`config.mk`:
```
export PLATFORM = ihp-sg13g2
export DESIGN_NAME = tx_dispatch_flat
export DESIGN_NICKNAME = d
export VERILOG_FILES = /design/src/rtl/tx_dispatch_if.sv /design/src/rtl/tx_dispatch.sv /design/src/flat_wrapper.sv
export SDC_FILE = /design/constraint.sdc
export NUM_CORES = 1
export LEC_CHECK = 0
export CAP_MARGIN = 20
export CELL_PAD_IN_SITES_DETAIL_PLACEMENT = 0
export CELL_PAD_IN_SITES_GLOBAL_PLACEMENT = 1
export CORE_UTILIZATION = 54
export CTS_CLUSTER_SIZE = 5
export DETAILED_ROUTE_END_ITERATION = 6
export DONT_BUFFER_PORTS = 1
export PLACE_DENSITY = 0.94
export SLEW_MARGIN = 10
export SYNTH_ARGS = -nofsm -noshare
export SYNTH_HDL_FRONTEND = slang
export SYNTH_SLANG_ARGS = --single-unit
```
`constraint.sdc`:
```
create_clock -name clk -period 7.35 [get_ports clk]
set_clock_uncertainty 0.2 [all_clocks]
set_input_delay 1.47 -clock clk [delete_from_list [all_inputs] [get_ports clk]]
set_output_delay 1.47 -clock clk [all_outputs]
set_load 0.02 [all_outputs]
```
`src/rtl/tx_dispatch_if.sv`:
```
// Dispatcher-side bundle: input FIFO, routing table, 2-phase tx ports and status.
interface tx_dispatch_if #(
  parameter int SIZE             = 8,
  parameter int PORT_COUNT       = 5,
  parameter int DESTINATION_BITS = 4,
  parameter int PORT_BITS        = 4,
  parameter int CNT_BITS         = 8
);
  logic                           fifo_read;
  logic                           fifo_empty;
  logic [SIZE-1:0]                fifo_item_out;
  logic [PORT_COUNT-1:0]          fifo_pop_req;
  logic [PORT_COUNT-1:0]          fifo_pop_ack;
  logic [PORT_COUNT*SIZE-1:0]     fifo_pop_data;
  logic [DESTINATION_BITS-1:0]    table_addr;
  logic [PORT_BITS-1:0]           table_data;
  logic [PORT_COUNT-1:0]          port_busy;
  logic                           route_locked;
  logic [PORT_COUNT*CNT_BITS-1:0] sent_count;
  logic [CNT_BITS-1:0]            drop_count;
  logic                           proto_err;

  modport master (
    output fifo_read, fifo_pop_req, fifo_pop_data, table_addr, port_busy,
           route_locked, sent_count, drop_count, proto_err,
    input  fifo_empty, fifo_item_out, fifo_pop_ack, table_data
  );

  modport slave (
    input  fifo_read, fifo_pop_req, fifo_pop_data, table_addr, port_busy,
           route_locked, sent_count, drop_count, proto_err,
    output fifo_empty, fifo_item_out, fifo_pop_ack, table_data
  );
endinterface

```
`src/rtl/tx_dispatch.sv`:
```
// Router output-stage dispatcher: pops flits, routes them to 2-phase tx ports,
// optional wormhole route locking, invalid-port drop and per-port statistics.
//   state | meaning
//   EVAL  | decide on the FIFO head flit (send, drop or wait)
//   POP   | pop pulse issued last edge; let the FIFO head update
module tx_dispatch #(
  parameter int ID               = -1,
  parameter int SIZE             = 8,
  parameter int PORT_COUNT       = 5,
  parameter int DESTINATION_BITS = 4,
  parameter int PORT_BITS        = 4,
  parameter int PACKET_MODE      = 0,
  parameter int CNT_BITS         = 8
) (
  input logic        clk,
  input logic        reset,
  tx_dispatch_if.master bus
);

  // ID only tags simulation debug output of this instance
  if (ID < -1) begin : g_id_tag
  end

  typedef enum logic {EVAL, POP} state_t;

  state_t                state;
  logic                  fifo_read_q;
  logic                  proto_err_q;
  logic [PORT_COUNT-1:0] ack_old;
  logic [PORT_COUNT-1:0] ack_rx;
  logic [PORT_COUNT-1:0] pop_req;
  logic [PORT_COUNT-1:0] busy;
  logic [PORT_COUNT-1:0] tgt_hot;
  logic [SIZE-1:0]       pop_data [PORT_COUNT];
  logic [CNT_BITS-1:0]   sent_cnt [PORT_COUNT];
  logic [CNT_BITS-1:0]   drop_cnt;
  logic [PORT_BITS-1:0]  lock_port;
  logic [PORT_BITS-1:0]  tgt;
  logic                  locked;
  logic                  lock_drop;
  logic                  tgt_valid;
  logic                  tail;
  logic                  send;
  logic                  drop;
  logic [SIZE-1:0]       flit;

  assign flit           = bus.fifo_item_out;
  assign tail           = (PACKET_MODE != 0) && flit[SIZE-1];
  assign ack_rx         = bus.fifo_pop_ack ^ ack_old;
  assign bus.table_addr = flit[DESTINATION_BITS-1:0];

  // A held wormhole route overrides the table; a DROP route is never valid
  always_comb begin
    tgt       = bus.table_data;
    tgt_valid = int'(bus.table_data) < PORT_COUNT;
    if (locked) begin
      tgt       = lock_port;
      tgt_valid = !lock_drop;
    end
    tgt_hot = '0;
    for (int k = 0; k < PORT_COUNT; k++)
      tgt_hot[k] = tgt_valid && (int'(tgt) == k);
  end

  assign send = (state == EVAL) && !bus.fifo_empty && tgt_valid && |(tgt_hot & ~busy);
  assign drop = (state == EVAL) && !bus.fifo_empty && !tgt_valid;

  always_ff @(posedge clk or posedge reset) begin
    if (reset) begin
      state       <= EVAL;
      fifo_read_q <= 1'b0;
      proto_err_q <= 1'b0;
      ack_old     <= '0;
      pop_req     <= '0;
      busy        <= '0;
      locked      <= 1'b0;
      lock_drop   <= 1'b0;
      lock_port   <= '0;
      drop_cnt    <= '0;
      for (int k = 0; k < PORT_COUNT; k++) begin
        pop_data[k] <= '0;
        sent_cnt[k] <= '0;
      end
    end else begin
      ack_old     <= bus.fifo_pop_ack;
      fifo_read_q <= 1'b0;
      if (|(ack_rx & ~busy))
        proto_err_q <= 1'b1;
      busy <= (busy & ~ack_rx) | (send ? tgt_hot : '0);

      case (state)
        EVAL: begin
          if (send || drop) begin
            fifo_read_q <= 1'b1;
            state       <= POP;
            if (drop)
              drop_cnt <= drop_cnt + CNT_BITS'(1);
            if (PACKET_MODE != 0) begin
              if (locked) begin
                if (tail)
                  locked <= 1'b0;
              end else if (!tail) begin
                locked    <= 1'b1;
                lock_port <= tgt;
                lock_drop <= drop;
              end
            end
          end
        end
        POP: state <= EVAL;
      endcase

      for (int k = 0; k < PORT_COUNT; k++) begin
        if (send && tgt_hot[k]) begin
          pop_req[k]  <= ~pop_req[k];
          pop_data[k] <= flit;
          sent_cnt[k] <= sent_cnt[k] + CNT_BITS'(1);
        end
      end
    end
  end

  assign bus.fifo_read    = fifo_read_q;
  assign bus.fifo_pop_req = pop_req;
  assign bus.port_busy    = busy;
  assign bus.route_locked = locked;
  assign bus.drop_count   = drop_cnt;
  assign bus.proto_err    = proto_err_q;

  for (genvar k = 0; k < PORT_COUNT; k++) begin : g_pack
    assign bus.fifo_pop_data[SIZE*k +: SIZE]      = pop_data[k];
    assign bus.sent_count[CNT_BITS*k +: CNT_BITS] = sent_cnt[k];
  end

endmodule

```
`src/flat_wrapper.sv`:
```
// flat-port wrapper written by rule: the top's interface ports become plain ports
module tx_dispatch_flat 
#(
  parameter int ID               = -1,
  parameter int SIZE             = 8,
  parameter int PORT_COUNT       = 5,
  parameter int DESTINATION_BITS = 4,
  parameter int PORT_BITS        = 4,
  parameter int PACKET_MODE      = 0,
  parameter int CNT_BITS         = 8
)
  (clk, reset, bus_fifo_read, bus_fifo_pop_req, bus_fifo_pop_data, bus_table_addr, bus_port_busy, bus_route_locked, bus_sent_count, bus_drop_count, bus_proto_err, bus_fifo_empty, bus_fifo_item_out, bus_fifo_pop_ack, bus_table_data);
  tx_dispatch_if #(.SIZE(SIZE), .PORT_COUNT(PORT_COUNT), .DESTINATION_BITS(DESTINATION_BITS), .PORT_BITS(PORT_BITS), .CNT_BITS(CNT_BITS)) bus_i ();
  input logic clk;
  input logic reset;
  output wire logic [$bits(bus_i.fifo_read)-1:0] bus_fifo_read;
  output wire logic [$bits(bus_i.fifo_pop_req)-1:0] bus_fifo_pop_req;
  output wire logic [$bits(bus_i.fifo_pop_data)-1:0] bus_fifo_pop_data;
  output wire logic [$bits(bus_i.table_addr)-1:0] bus_table_addr;
  output wire logic [$bits(bus_i.port_busy)-1:0] bus_port_busy;
  output wire logic [$bits(bus_i.route_locked)-1:0] bus_route_locked;
  output wire logic [$bits(bus_i.sent_count)-1:0] bus_sent_count;
  output wire logic [$bits(bus_i.drop_count)-1:0] bus_drop_count;
  output wire logic [$bits(bus_i.proto_err)-1:0] bus_proto_err;
  input wire logic [$bits(bus_i.fifo_empty)-1:0] bus_fifo_empty;
  input wire logic [$bits(bus_i.fifo_item_out)-1:0] bus_fifo_item_out;
  input wire logic [$bits(bus_i.fifo_pop_ack)-1:0] bus_fifo_pop_ack;
  input wire logic [$bits(bus_i.table_data)-1:0] bus_table_data;
  assign bus_fifo_read = bus_i.fifo_read;
  assign bus_fifo_pop_req = bus_i.fifo_pop_req;
  assign bus_fifo_pop_data = bus_i.fifo_pop_data;
  assign bus_table_addr = bus_i.table_addr;
  assign bus_port_busy = bus_i.port_busy;
  assign bus_route_locked = bus_i.route_locked;
  assign bus_sent_count = bus_i.sent_count;
  assign bus_drop_count = bus_i.drop_count;
  assign bus_proto_err = bus_i.proto_err;
  assign bus_i.fifo_empty = bus_fifo_empty;
  assign bus_i.fifo_item_out = bus_fifo_item_out;
  assign bus_i.fifo_pop_ack = bus_fifo_pop_ack;
  assign bus_i.table_data = bus_table_data;
  tx_dispatch #(.ID(ID), .SIZE(SIZE), .PORT_COUNT(PORT_COUNT), .DESTINATION_BITS(DESTINATION_BITS), .PORT_BITS(PORT_BITS), .PACKET_MODE(PACKET_MODE), .CNT_BITS(CNT_BITS)) u_core (.clk(clk), .reset(reset), .bus(bus_i));
endmodule
```
**Word-level counts from Yosys, hierarchy flattened**

Cells that the tools add are included.

- Word-level logic and storage cells: 70
- Flip-flop bits (word level): 106
- Input port bits: 20
- Output and inout port bits: 105

- Eq/ne operators: 4
- Order comparisons: 1
- Reductions and logical operators: 21
- $add $sub $neg: 6
- Bitwise gates (word level): 13
- Muxes and demuxes: 4

Operators by type and width:

| operator | count |
|---|---|
| 8-bit by 1-bit adder with 8-bit output, second input constant | 6 |
| 5-bit bitwise AND | 3 |
| 1-bit logical AND | 14 |
| 5-bit NOT | 2 |
| 5-bit OR reduction | 2 |
| 4-bit by 3-bit equality test with 1-bit output, second input constant | 2 |
| 1-bit NOT | 6 |
| 5-bit two-way mux | 1 |
| 5-bit bitwise OR | 1 |
| 5-bit bitwise XOR | 1 |
| 4-bit by 2-bit equality test with 1-bit output, second input constant | 1 |
| 4-bit equality test, second input constant | 1 |
| 4-bit zero test | 1 |
| 4-bit by 3-bit less-than comparator with 1-bit output, second input constant | 1 |
| 3-bit AND reduction | 1 |
| 1-bit zero test | 2 |
| 1-bit two-way mux | 2 |
| 1-bit one-hot mux with 2 select lines | 1 |
| 1-bit logical OR | 1 |

**Depth between registers and ports, before layout**

Gate-level depths: netlist of the first run.

- Depth in word-level cells: 8
- Mapped depth: 8
- Depth with buffers taken out: 5

**Worst setup path before layout of the first run**

Ideal clock, no wire load.

- Path kind: input-to-output
- From: input bus_fifo_item_out[0]
- To: output bus_table_addr[0]
- Data arrival time: 1.567 ns
- Data required time: 5.680 ns
- Path slack: 4.113 ns
- Path buffers: 1
- Stages on the path: 1
- Cells stage by stage: buf_1

RTL lines:

| item | line | source |
|---|---|---|
| start: declaration | flat_wrapper.sv:26 | `input wire logic [$bits(bus_i.fifo_item_out)-1:0] bus_fifo_item_out;` |
| end: declaration | flat_wrapper.sv:19 | `output wire logic [$bits(bus_i.table_addr)-1:0] bus_table_addr;` |

No word-level cell between the ends.

**Worst setup path in the final report of the first run**

- From: input bus_fifo_item_out[2]
- To: output bus_table_addr[2]

No word-level cell between the ends.

==> out/qor.yml, run 1 <==
sta:
  drv_fanout: 1
  min_period_over_period: 0.427
  fin_tns_setup_ps: 0
  setup_violations: 0
  fin_crit_ps: 3140
  tightest_slew_ps: 460
  slew_headroom: 0.816
  hold_viol: 0
  rsz0062_at_grt: "false"
  maxSlewViolCount: 0
  max_freq_mhz: 318
clocking:
  cts_tree: "done"
  post_cts_resize_count: 0
  clk_latency_ps: 340
  cts_hold_buffers: 0
  htree_levels: 4
  cts_buffer_depth: 2
  clkTransAtPathRegs_ps: 40
  cts_num_sinks: 105
  cts_made_buffers: 17
  postCtsSetupBuffers: 0
  cts-root-buf: "buf_4"
final_layout:
  area_delta_synth_final_pct: 5.20
  n_antenna_cell: 0
  drive_gt1_frac: 0.0654
  layout.nets: 382
power_and_ir_drop:
  p_total_mw: 1.31
  switchingPower_mw: 0.243
  switching_share: 0.185
  pwr-share-clk: 0.227
  power_frac_seq: 0.726
  power.internal_mw: 1.07
  p_comb_frac: 0.047
  ir_drop_v: 0.00134
  p_leak_nw: 416
  p_per_area_nw_per_um2: 155
floorplanning:
  die_w_um: 157
  rows: 31
  die_area_um2: 24700
  io_pins: 125
  fp.dieH_um: 157
  start_util: 0.566
  n_tap_cell: 0
  coreArea_um2: 14200
routing:
  vias: 2495
  vias_per_cell: 6.80
  firstDrtPassIters: 4
  ant_nets: 0
  wl_um: 13600
  route.detailed.drc: 0
  wire_per_inst_um: 37.1
  drt_iter0_drc: 80
global_route:
  grt_usage: 0.0766
  grt_max_degree: 17
  antenna_found_initial: 0
  gr-total-overflow: 0
  grt_pass1_vias: 2664
  grt_pass1_wl_um: 20600
synthesis:
  synth_top_area_cell: "dfrbpq_1"
  avgSynthCellArea_um2: 24.1
  yosysUniqueCellTypes: 29
  ys.warnings.count: 1
  syn_area_um2: 8060
  syn_inst: 334
  ys_seq_area_frac: 0.638
  synth.most_common_cell: "dfrbpq_1"
  synth_area_leaders: "dfrbpq_1 64%, mux2_1 9.0%, xnor2_1 8.6%"
  synth_nets: 354
  synth_common_cells: "105 x dfrbpq_1, 48 x xnor2_1, 40 x mux2_1"
  ys_ff_latch: 105
  yosysTopAreaCellShare: 0.638
  ys.flop_type: "dfrbpq_1"
critical_path:
  cp_max_fo: 6
  cp-end-kind: "primary output"
  r2r_cells: 6
  required_ps: 5680
  setup.worst_path.class: "in2out"
  cp.depth: 0
  critical_path_arrival_ps: 1470
  cp-start-kind: "input pin"
placed_design:
  hpwlAfterDp_um: 10800
  portBuffers: 0
  place.gp.congestion: 0.552
outcome:
  violations: "fanout limit"
  status: "finished, violations left"
min_path:
  hp-class: "reg2reg"
  hold_depth: 1
flow_run:
  drv_cap: 0
## flip-flops by register name, indices dropped and copies added, names as in the netlist
name and flops:
u_core.bus.port_busy 5, u_core.bus.sent_count 40, u_core.bus.proto_err 1, u_core.bus.fifo_pop_data 40, u_core.bus.fifo_pop_req 5, u_core.bus.drop_count 8, u_core.ack_old 5, u_core.bus.fifo_read 1
## path summary, 6_finish.rpt
| kind | from | endpoint | slack, ps |
|---|---|---|---|
| max | bus_fifo_item_out[2] | bus_table_addr[2] | 4210 |
| min | u_core.bus.fifo_pop_req[0] | u_core.bus.fifo_pop_req[0] | 140 |
| max reg2reg | u_core.bus.port_busy[2] | u_core.bus.fifo_pop_data[19] | 5500 |
| min reg2reg | u_core.bus.fifo_pop_req[0] | u_core.bus.fifo_pop_req[0] | 140 |
| max in group asynchronous | reset | u_core.bus.sent_count[36] | 4770 |
| min in group asynchronous | reset | u_core.bus.fifo_pop_req[1] | 1180 |
## metal layers
layer / GRT usage / wire (µm) / vias to the layer above
Metal1: - / - / 1297
Metal2: 0.184 / 7060 / 1183
Metal3: 0.128 / 6470 / 15
Metal4: 0 / 81 / 0
Metal5: 0 / 0 / -
## cells in the final DEF, fill, tap and decap left out, types with 4 or more instances in the layout
cell | Yosys | routed
a21o_1 | 4 | 4
and2_1 | 11 | 11
and3_1 | 4 | 4
and3_2 | 4 | 4
and4_1 | 9 | 9
buf_1 | 10 | 28
buf_8 | 3 | 16
dfrbpq_1 | 105 | 105
inv_1 | 3 | 10
mux2_1 | 40 | 40
nand2_1 | 11 | 11
nand3_1 | 24 | 24
nand4_1 | 19 | 19
nor2_1 | 5 | 5
xnor2_1 | 48 | 48
xor2_1 | 10 | 10
## cells by family after synthesis
logic type,Yosys count,share of synthesized area
compound gates,9,0.0119
buf+inv,22,0.0286
flops,105,0.638
other cells,1,0.000901
simple gates,99,0.126
mux,40,0.0901
xor+xnor,58,0.104
## power groups by stage
stage,clock [mW],sequential [mW],combinational [mW]
after floorplan,0,0.943,0.0540
after global placement,0,0.961,0.0585
after detailed placement,0,0.961,0.0628
after CTS,0.303,0.954,0.0620
after global routing,0.325,0.959,0.0687
final,0.298,0.951,0.0617
## final cells by class
class	count	area [µm²]
fillers	666	5750
flip-flops and latches	105	5140
multi-input cells	206	2680
clock buffers	17	392
repair buffers	28	203
clock inverters	7	38.1
inverters	3	16.3
tie cells	1	7.26
## per-stage QoR
step	std cells	setup slack, ps	area, µm²	utilization	hold WS [ps]
5_1_grt	367	4210	8480	0.596	159
3_3_place_gp	343	4210	8050	0.565	138
6_report	367	4210	8480	0.596	142
4_1_cts	367	4210	8480	0.596	151
3_5_place_dp	343	4210	8050	0.565	137
2_1_floorplan	334	3670	8060	-	116
Power figures use the tool's default switching activity.
==> inputs of run 2 (changes only) <==
--- a/config.mk
+++ b/config.mk
@@ -8,11 +8,11 @@
 export CAP_MARGIN = 20
 export CELL_PAD_IN_SITES_DETAIL_PLACEMENT = 0
 export CELL_PAD_IN_SITES_GLOBAL_PLACEMENT = 1
-export CORE_UTILIZATION = 54
+export CORE_UTILIZATION = 45
 export CTS_CLUSTER_SIZE = 5
 export DETAILED_ROUTE_END_ITERATION = 6
 export DONT_BUFFER_PORTS = 1
-export PLACE_DENSITY = 0.94
+export PLACE_DENSITY = 0.85
 export SLEW_MARGIN = 10
 export SYNTH_ARGS = -nofsm -noshare
 export SYNTH_HDL_FRONTEND = slang
==> constraint.sdc (replaced) <==
create_clock -name clk -period 2.55 [get_ports clk]
set_clock_uncertainty 0.2 [all_clocks]
set_input_delay 0.51 -clock clk [delete_from_list [all_inputs] [get_ports clk]]
set_output_delay 0.51 -clock clk [all_outputs]
set_load 0.02 [all_outputs]
==> run 2 against run 1 <==
Highest routed layer unchanged. Critical path depth up 5. Routed wire length up 5.9%. The run still ends with fanout limit unresolved. Critical endpoint is now u_core.bus.fifo_pop_data[1]. Sequential share of layout area down 0.91 points. Setup slack worse by 3400 ps.
==> out/qor.yml, run 2 (same netlist as run 1, synthesis figures left out) <==
sta:
  max_freq_mhz: 572
  worst_slack_ps: 802  # was 4210 ps
  fin_tns_setup_ps: 0  # unchanged
  tightest_slew_ps: 366  # was 460 ps
  setup_violations: 0  # unchanged
  fin_crit_ps: 1750
  hold_viol: 0  # unchanged
  slew_headroom: 0.854  # was 0.816
  rsz0062_at_grt: "false"  # unchanged
  maxSlewViolCount: 0  # unchanged
  min_period_over_period: 0.686
  drv_fanout: 1  # unchanged
final_layout:
  n_antenna_cell: 0  # unchanged
  postLayoutCellArea_um2: 8610  # was 8480 µm²
  layout.nets: 392  # was 382
  multi_input_area_um2: 2680  # unchanged
  final_common_cell: "dfrbpq_1"  # unchanged
  drive_gt1_frac: 0.0796  # was 0.0654
  nFillCells: 948  # was 666
  final_cell_mix: "105 x dfrbpq_1, 48 x xnor2_1, 40 x mux2_1"  # unchanged
  area_delta_synth_final_pct: 6.80  # was 5.20%
  seq_area_um2: 5140  # unchanged
routing:
  wire_per_inst_um: 38.3  # was 37.1 µm
  route.metal4.wl_um: 101  # was 81 µm
  vias_per_cell: 6.69  # was 6.80
  wl_um: 14400  # was 13600 µm
  drt_iter0_drc: 107  # was 80
  vias: 2521  # was 2495
  wl_metal2_um: 7270  # was 7060 µm
  ant_nets: 0  # unchanged
  metal3_length_um: 7060  # was 6470 µm
  route.detailed.drc: 0  # unchanged
  firstDrtPassIters: 4  # unchanged
critical_path:
  required_ps: 2570  # was 5680 ps
  critical_path_arrival_ps: 1760  # was 1470 ps
  cp-end-kind: "flop"  # was primary output
  cp-startpoint: "u_core.bus.fifo_read"  # was bus_fifo_item_out[2]
  crit_chain: "nor2_1 > nand3_1 > nor2_1 > buf_2 > mux2_1"
  cp_num_buf_inv: 1
  timing.rr.end: "u_core.bus.fifo_pop_data[1]"  # was u_core.bus.fifo_pop_data[19]
  cp-start-kind: "flop"  # was input pin
  rr_startpoint: "u_core.bus.fifo_read"  # was u_core.bus.port_busy[2]
  slowest_delay_ps: 320
  r2r_cells: 5  # was 6
  cp.depth: 5  # was 0
  cp_common_cell: "nor2_1"
  critPathSlowestCell: "nor2_1"
  reg2reg_slack_ps: 800  # was 5500 ps
  cp_top_family: "simple AND/OR/NAND/NOR gates"
  cp_max_fo: 7  # was 6
  setup.worst_path.class: "reg2reg"  # was in2out
  endpoint: "u_core.bus.fifo_pop_data[1]"  # was bus_table_addr[2]
global_route:
  grt_pass1_vias: 2711  # was 2664
  grt_max_degree: 17  # unchanged
  grt_pass1_wl_um: 21700  # was 20600 µm
  gr-total-overflow: 0  # unchanged
  grt_usage: 0.0700  # was 0.0766
  antenna_found_initial: 0  # unchanged
min_path:
  hp-class: "in2reg"  # was reg2reg
placed_design:
  pre_cts_slack_ps: 552  # was 4210 ps
  place.gp.congestion: 0.557  # was 0.552
  portBuffers: 0  # unchanged
  dpl_cell_area_um2: 8090  # was 8050 µm²
  hpwlAfterDp_um: 11400  # was 10800 µm
floorplanning:
  start_util: 0.456  # was 0.566
  rows: 35  # was 31
  die_area_um2: 28500  # was 24700 µm²
  n_tap_cell: 0  # unchanged
  io_pins: 125  # unchanged
  die_w_um: 169  # was 157 µm
  coreArea_um2: 17700  # was 14200 µm²
  fp.dieH_um: 169  # was 157 µm
flow_run:
  drv_cap: 0  # unchanged
clocking:
  htree_levels: 4  # unchanged
  clkTransAtPathRegs_ps: 40  # about the same
  cts_num_sinks: 105  # unchanged
  cts_tree: "done"  # unchanged
  cts_buffer_depth: 2  # unchanged
  clk_latency_ps: 330  # was 340 ps
  cts-root-buf: "buf_4"  # unchanged
  postCtsSetupBuffers: 0  # unchanged
  cts_made_buffers: 17  # unchanged
  post_cts_resize_count: 0  # unchanged
  cts_hold_buffers: 5  # was 0
power_and_ir_drop:
  p_leak_nw: 617  # was 416 nW
  ir_drop_v: 0.00447  # was 0.00134 V
  p_per_area_nw_per_um2: 440  # was 155 nW/µm²
outcome:
  violations: "fanout limit"  # unchanged
  status: "finished, violations left"  # unchanged
==> run 2: metrics by stage <==
step | power, mW | hold WS, ps | utilization | instances
final | 3.79 | 103 | 0.487 | 377
after global routing | 3.92 | 67.5 | 0.487 | 377
after CTS | 3.82 | 86.9 | 0.487 | 377
after detailed placement | 2.95 | 140 | 0.458 | 348
after global placement | 2.95 | 138 | 0.458 | 348
after floorplan | 2.87 | 116 | - | 334
==> run 2: how the worst min path moves through the flow <==
stage,from,to,slack [ps],cells past startpoint
after floorplan,u_core.bus.fifo_pop_req[1],u_core.bus.fifo_pop_req[1],120,1
after global placement,u_core.bus.sent_count[15],u_core.bus.sent_count[15],140,1
after detailed placement,u_core.bus.drop_count[7],u_core.bus.drop_count[7],140,1
after CTS,bus_fifo_item_out[4],u_core.bus.fifo_pop_data[36],90,1
after global routing,bus_fifo_item_out[7],u_core.bus.fifo_pop_data[7],70,1
final,bus_fifo_item_out[4],u_core.bus.fifo_pop_data[12],100,1
==> run 2: cell type report <==
class | count | share of cell area
clock inverters | 7 | 0.00443
tie cells | 1 | 0.000843
inverters | 3 | 0.00211
repair buffers | 38 | 0.0384
flip-flops and latches | 105 | 0.598
multi-input cells | 206 | 0.311
clock buffers | 17 | 0.0455
==> run 2: report_power, final <==
group	switching, mW	internal [mW]
combinational	0.0777	0.106
sequential	0.242	2.50
clock	0.385	0.482
==> run 2: worst reg2reg max path, stage delays in order, from the launching register on <==
cell and delay (ps):
dfrbpq_1 250, nor2_1 260, nand3_1 160, nor2_1 320, buf_2 250, mux2_1 190
==> run 2: routing by layer <==
metal	global-route usage	part of all wire	up-vias
Metal5	0	0	-
Metal4	0.000160	0.0070	0
Metal2	0.164	0.50	1178
Metal3	0.120	0.49	24
Metal1	-	-	1319
==> inputs of run 3 (changes only) <==
==> constraint.sdc (replaced) <==
create_clock -name clk -period 1.6 [get_ports clk]
set_clock_uncertainty 0.2 [all_clocks]
set_input_delay 0.32 -clock clk [delete_from_list [all_inputs] [get_ports clk]]
set_output_delay 0.32 -clock clk [all_outputs]
set_load 0.02 [all_outputs]
==> run 3 against run 2 <==
Flip-flop and latch count unchanged. Sequential power grew 58%. Register-to-register slack worse by 590 ps. Sequential share of layout area is 3.0 points lower. Critical endpoint is now u_core.bus.drop_count[7]. Clock-buffer cell count stayed put. The flow still finishes with violations (fanout limit). Critical path depth increased by 1.
==> out/qor.yml, run 3 (same netlist as run 1, synthesis figures left out) <==
critical_path:
  cp_num_buf_inv: 1  # unchanged
  cp_max_fo: 6  # was 7
  critical_path_arrival_ps: 1550  # was 1760 ps
  rr_startpoint: "u_core.bus.fifo_read"  # unchanged
  r2r_cells: 5  # unchanged
  slowest_delay_ps: 370  # was 320 ps
  setup.worst_path.class: "in2reg"  # was reg2reg
  required_ps: 1620  # was 2570 ps
  cp-end-kind: "flop"  # unchanged
  timing.rr.end: "u_core.bus.fifo_pop_data[34]"  # was u_core.bus.fifo_pop_data[1]
  critPathSlowestCell: "dlygate4sd3_1"  # was nor2_1
  cp_top_family: "simple AND/OR/NAND/NOR gates"  # unchanged
  reg2reg_slack_ps: 210  # was 800 ps
  cp-start-kind: "input pin"  # was flop
  crit_chain: "dlygate4sd3_1 > or2_1 > a21oi_1 > and3_1 > nand4_1 > xnor2_1"  # was nor2_1 > nand3_1 > nor2_1 > buf_2 > mux2_1
global_route:
  busiest_layer: "Metal2"  # unchanged
  grt_usage: 0.0720  # was 0.0700
  antenna_found_initial: 0  # unchanged
  grt_pass1_vias: 2909  # was 2711
  gr-total-overflow: 0  # unchanged
  metal3_usage: 0.123  # was 0.120
  grt_pass1_wl_um: 22400  # was 21700 µm
  metal4_usage: 0.000160  # unchanged
  use_metal2: 0.170  # was 0.164
  grt_max_degree: 17  # unchanged
final_layout:
  layout.nets: 431  # was 392
  final_common_cell: "dfrbpq_1"  # unchanged
  nFillCells: 914  # was 948
  area_delta_synth_final_pct: 12.4  # was 6.80%
  drive_gt1_frac: 0.0913  # was 0.0796
  postLayoutCellArea_um2: 9060  # was 8610 µm²
  final_cell_mix: "105 x dfrbpq_1, 48 x xnor2_1, 46 x buf_1"  # was 105 x dfrbpq_1, 48 x xnor2_1, 40 x mux2_1
  n_antenna_cell: 0  # unchanged
  finalNonFillerCells: 416  # was 377
floorplanning:
  die_area_um2: 28500  # unchanged
  die_w_um: 169  # unchanged
  n_tap_cell: 0  # unchanged
  coreArea_um2: 17700  # unchanged
  rows: 35  # unchanged
  io_pins: 125  # unchanged
  start_util: 0.456  # unchanged
  fp.dieH_um: 169  # unchanged
flow_run:
  drv_cap: 0  # unchanged
routing:
  vias: 2671  # was 2521
  ant_nets: 0  # unchanged
  wl_um: 14800  # was 14400 µm
  vias_per_cell: 6.42  # was 6.69
  firstDrtPassIters: 4  # unchanged
  route.detailed.drc: 0  # unchanged
  wire_per_inst_um: 35.6  # was 38.3 µm
  drt_iter0_drc: 91  # was 107
power_and_ir_drop:
  p_leak_nw: 601  # was 617 nW
  p_per_area_nw_per_um2: 673  # was 440 nW/µm²
  ir_drop_v: 0.00616  # was 0.00447 V
placed_design:
  dpl_cell_area_um2: 8340  # was 8090 µm²
  pre_cts_slack_ps: 28.4  # was 552 ps
  hpwlAfterDp_um: 11500  # was 11400 µm
  placedCellCount: 374  # was 348
  place.gp.congestion: 0.539  # was 0.557
  portBuffers: 0  # unchanged
sta:
  maxSlewViolCount: 0  # unchanged
  tightest_slew_ps: 228  # was 366 ps
  slew_headroom: 0.909  # was 0.854
  max_freq_mhz: 653
  setup_violations: 0  # unchanged
  hold_viol: 0  # unchanged
  drv_fanout: 1  # unchanged
  worst_slack_ps: 68.4  # was 802 ps
  min_period_over_period: 0.957
  fin_crit_ps: 1530
  fin_tns_setup_ps: 0  # unchanged
  rsz0062_at_grt: "false"  # unchanged
min_path:
  whs_endpoint: "u_core.bus.fifo_pop_req[2]"  # was u_core.bus.fifo_pop_data[12]
  hp-class: "in2reg"  # unchanged
  hold_depth: 3  # was 1
  worstHoldStart: "bus_table_data[0]"  # was bus_fifo_item_out[4]
clocking:
  htree_levels: 4  # unchanged
  cts_buffer_depth: 2  # unchanged
  postCtsSetupBuffers: 0  # unchanged
  cts_num_sinks: 105  # unchanged
  clk_latency_ps: 340  # was 330 ps
  cts_tree: "done"  # unchanged
  cts-root-buf: "buf_4"  # unchanged
  cts_made_buffers: 17  # unchanged
  clkTransAtPathRegs_ps: 40  # about the same
outcome:
  violations: "fanout limit"  # unchanged
  status: "finished, violations left"  # unchanged
==> run 3: cell count changes in the layout (fill, tap and decap cells not counted), sizes merged <==
cell / previous run / this run
buf: 50 / 76
dlygate4sd3: 5 / 18
==> run 3: power breakdown <==
| part | switching [mW] | internal (mW) |
|---|---|---|
| Combinational | 0.186 | 0.204 |
| Sequential | 0.345 | 3.98 |
| Clock | 0.616 | 0.768 |
==> run 3: stage by stage <==
step	hold slack [ps]	utilization	power, mW
after global routing	4.46	0.513	6.31
after CTS	4.10	0.512	6.15
after floorplan	116	-	4.57
after global placement	138	0.472	4.72
final	12.8	0.513	6.10
after detailed placement	138	0.472	4.73
==> run 3: final cells by class <==
type	instances	area [µm²]	area share
Clock buffer	17	392	0.0433
Clock inverter	7	38.1	0.00421
Timing Repair Buffer	77	780	0.0861
Inverter	3	21.8	0.00240
Sequential cell	105	5140	0.568
Multi-Input combinational cell	206	2680	0.295
Tie cell	1	7.26	0.000801
==> run 3: per-layer routing <==
| layer | wire, µm | vias to the layer above |
|---|---|---|
| Metal1 | - | 1404 |
| Metal2 | 7580 | 1244 |
| Metal4 | 60 | 0 |
| Metal3 | 7160 | 23 |
| Metal5 | 0 | - |
==> run 3: worst max-delay path by stage <==
| stage | end | from | depth (start not counted) | slack [ps] |
|---|---|---|---|---|
| finish | u_core.bus.drop_count[7] | bus_fifo_empty | 6 | 70 |
| global route | u_core.bus.drop_count[7] | bus_fifo_empty | 6 | 30 |
| CTS | u_core.bus.drop_count[7] | bus_fifo_empty | 6 | 80 |
| detailed placement | u_core.bus.fifo_pop_data[24] | bus_table_data[2] | 6 | 30 |
| global placement | u_core.bus.fifo_pop_data[25] | bus_table_data[2] | 6 | 50 |
| floorplan | u_core.bus.fifo_pop_data[16] | bus_table_data[0] | 7 | 120 |
==> run 3: worst reg2reg max path: stages, from the launching register on <==
cell	delay, ps
dfrbpq_1	190
nor2_1	200
and3_1	250
nand2_1	100
buf_2	170
mux2_1	160
==> run 3: repair_timing <==
item	in CTS	in global routing
gates resized for setup	0	0
hold buffers	17	1
endpoints found under the setup margin	0	0
hold endpoints to repair	52	1
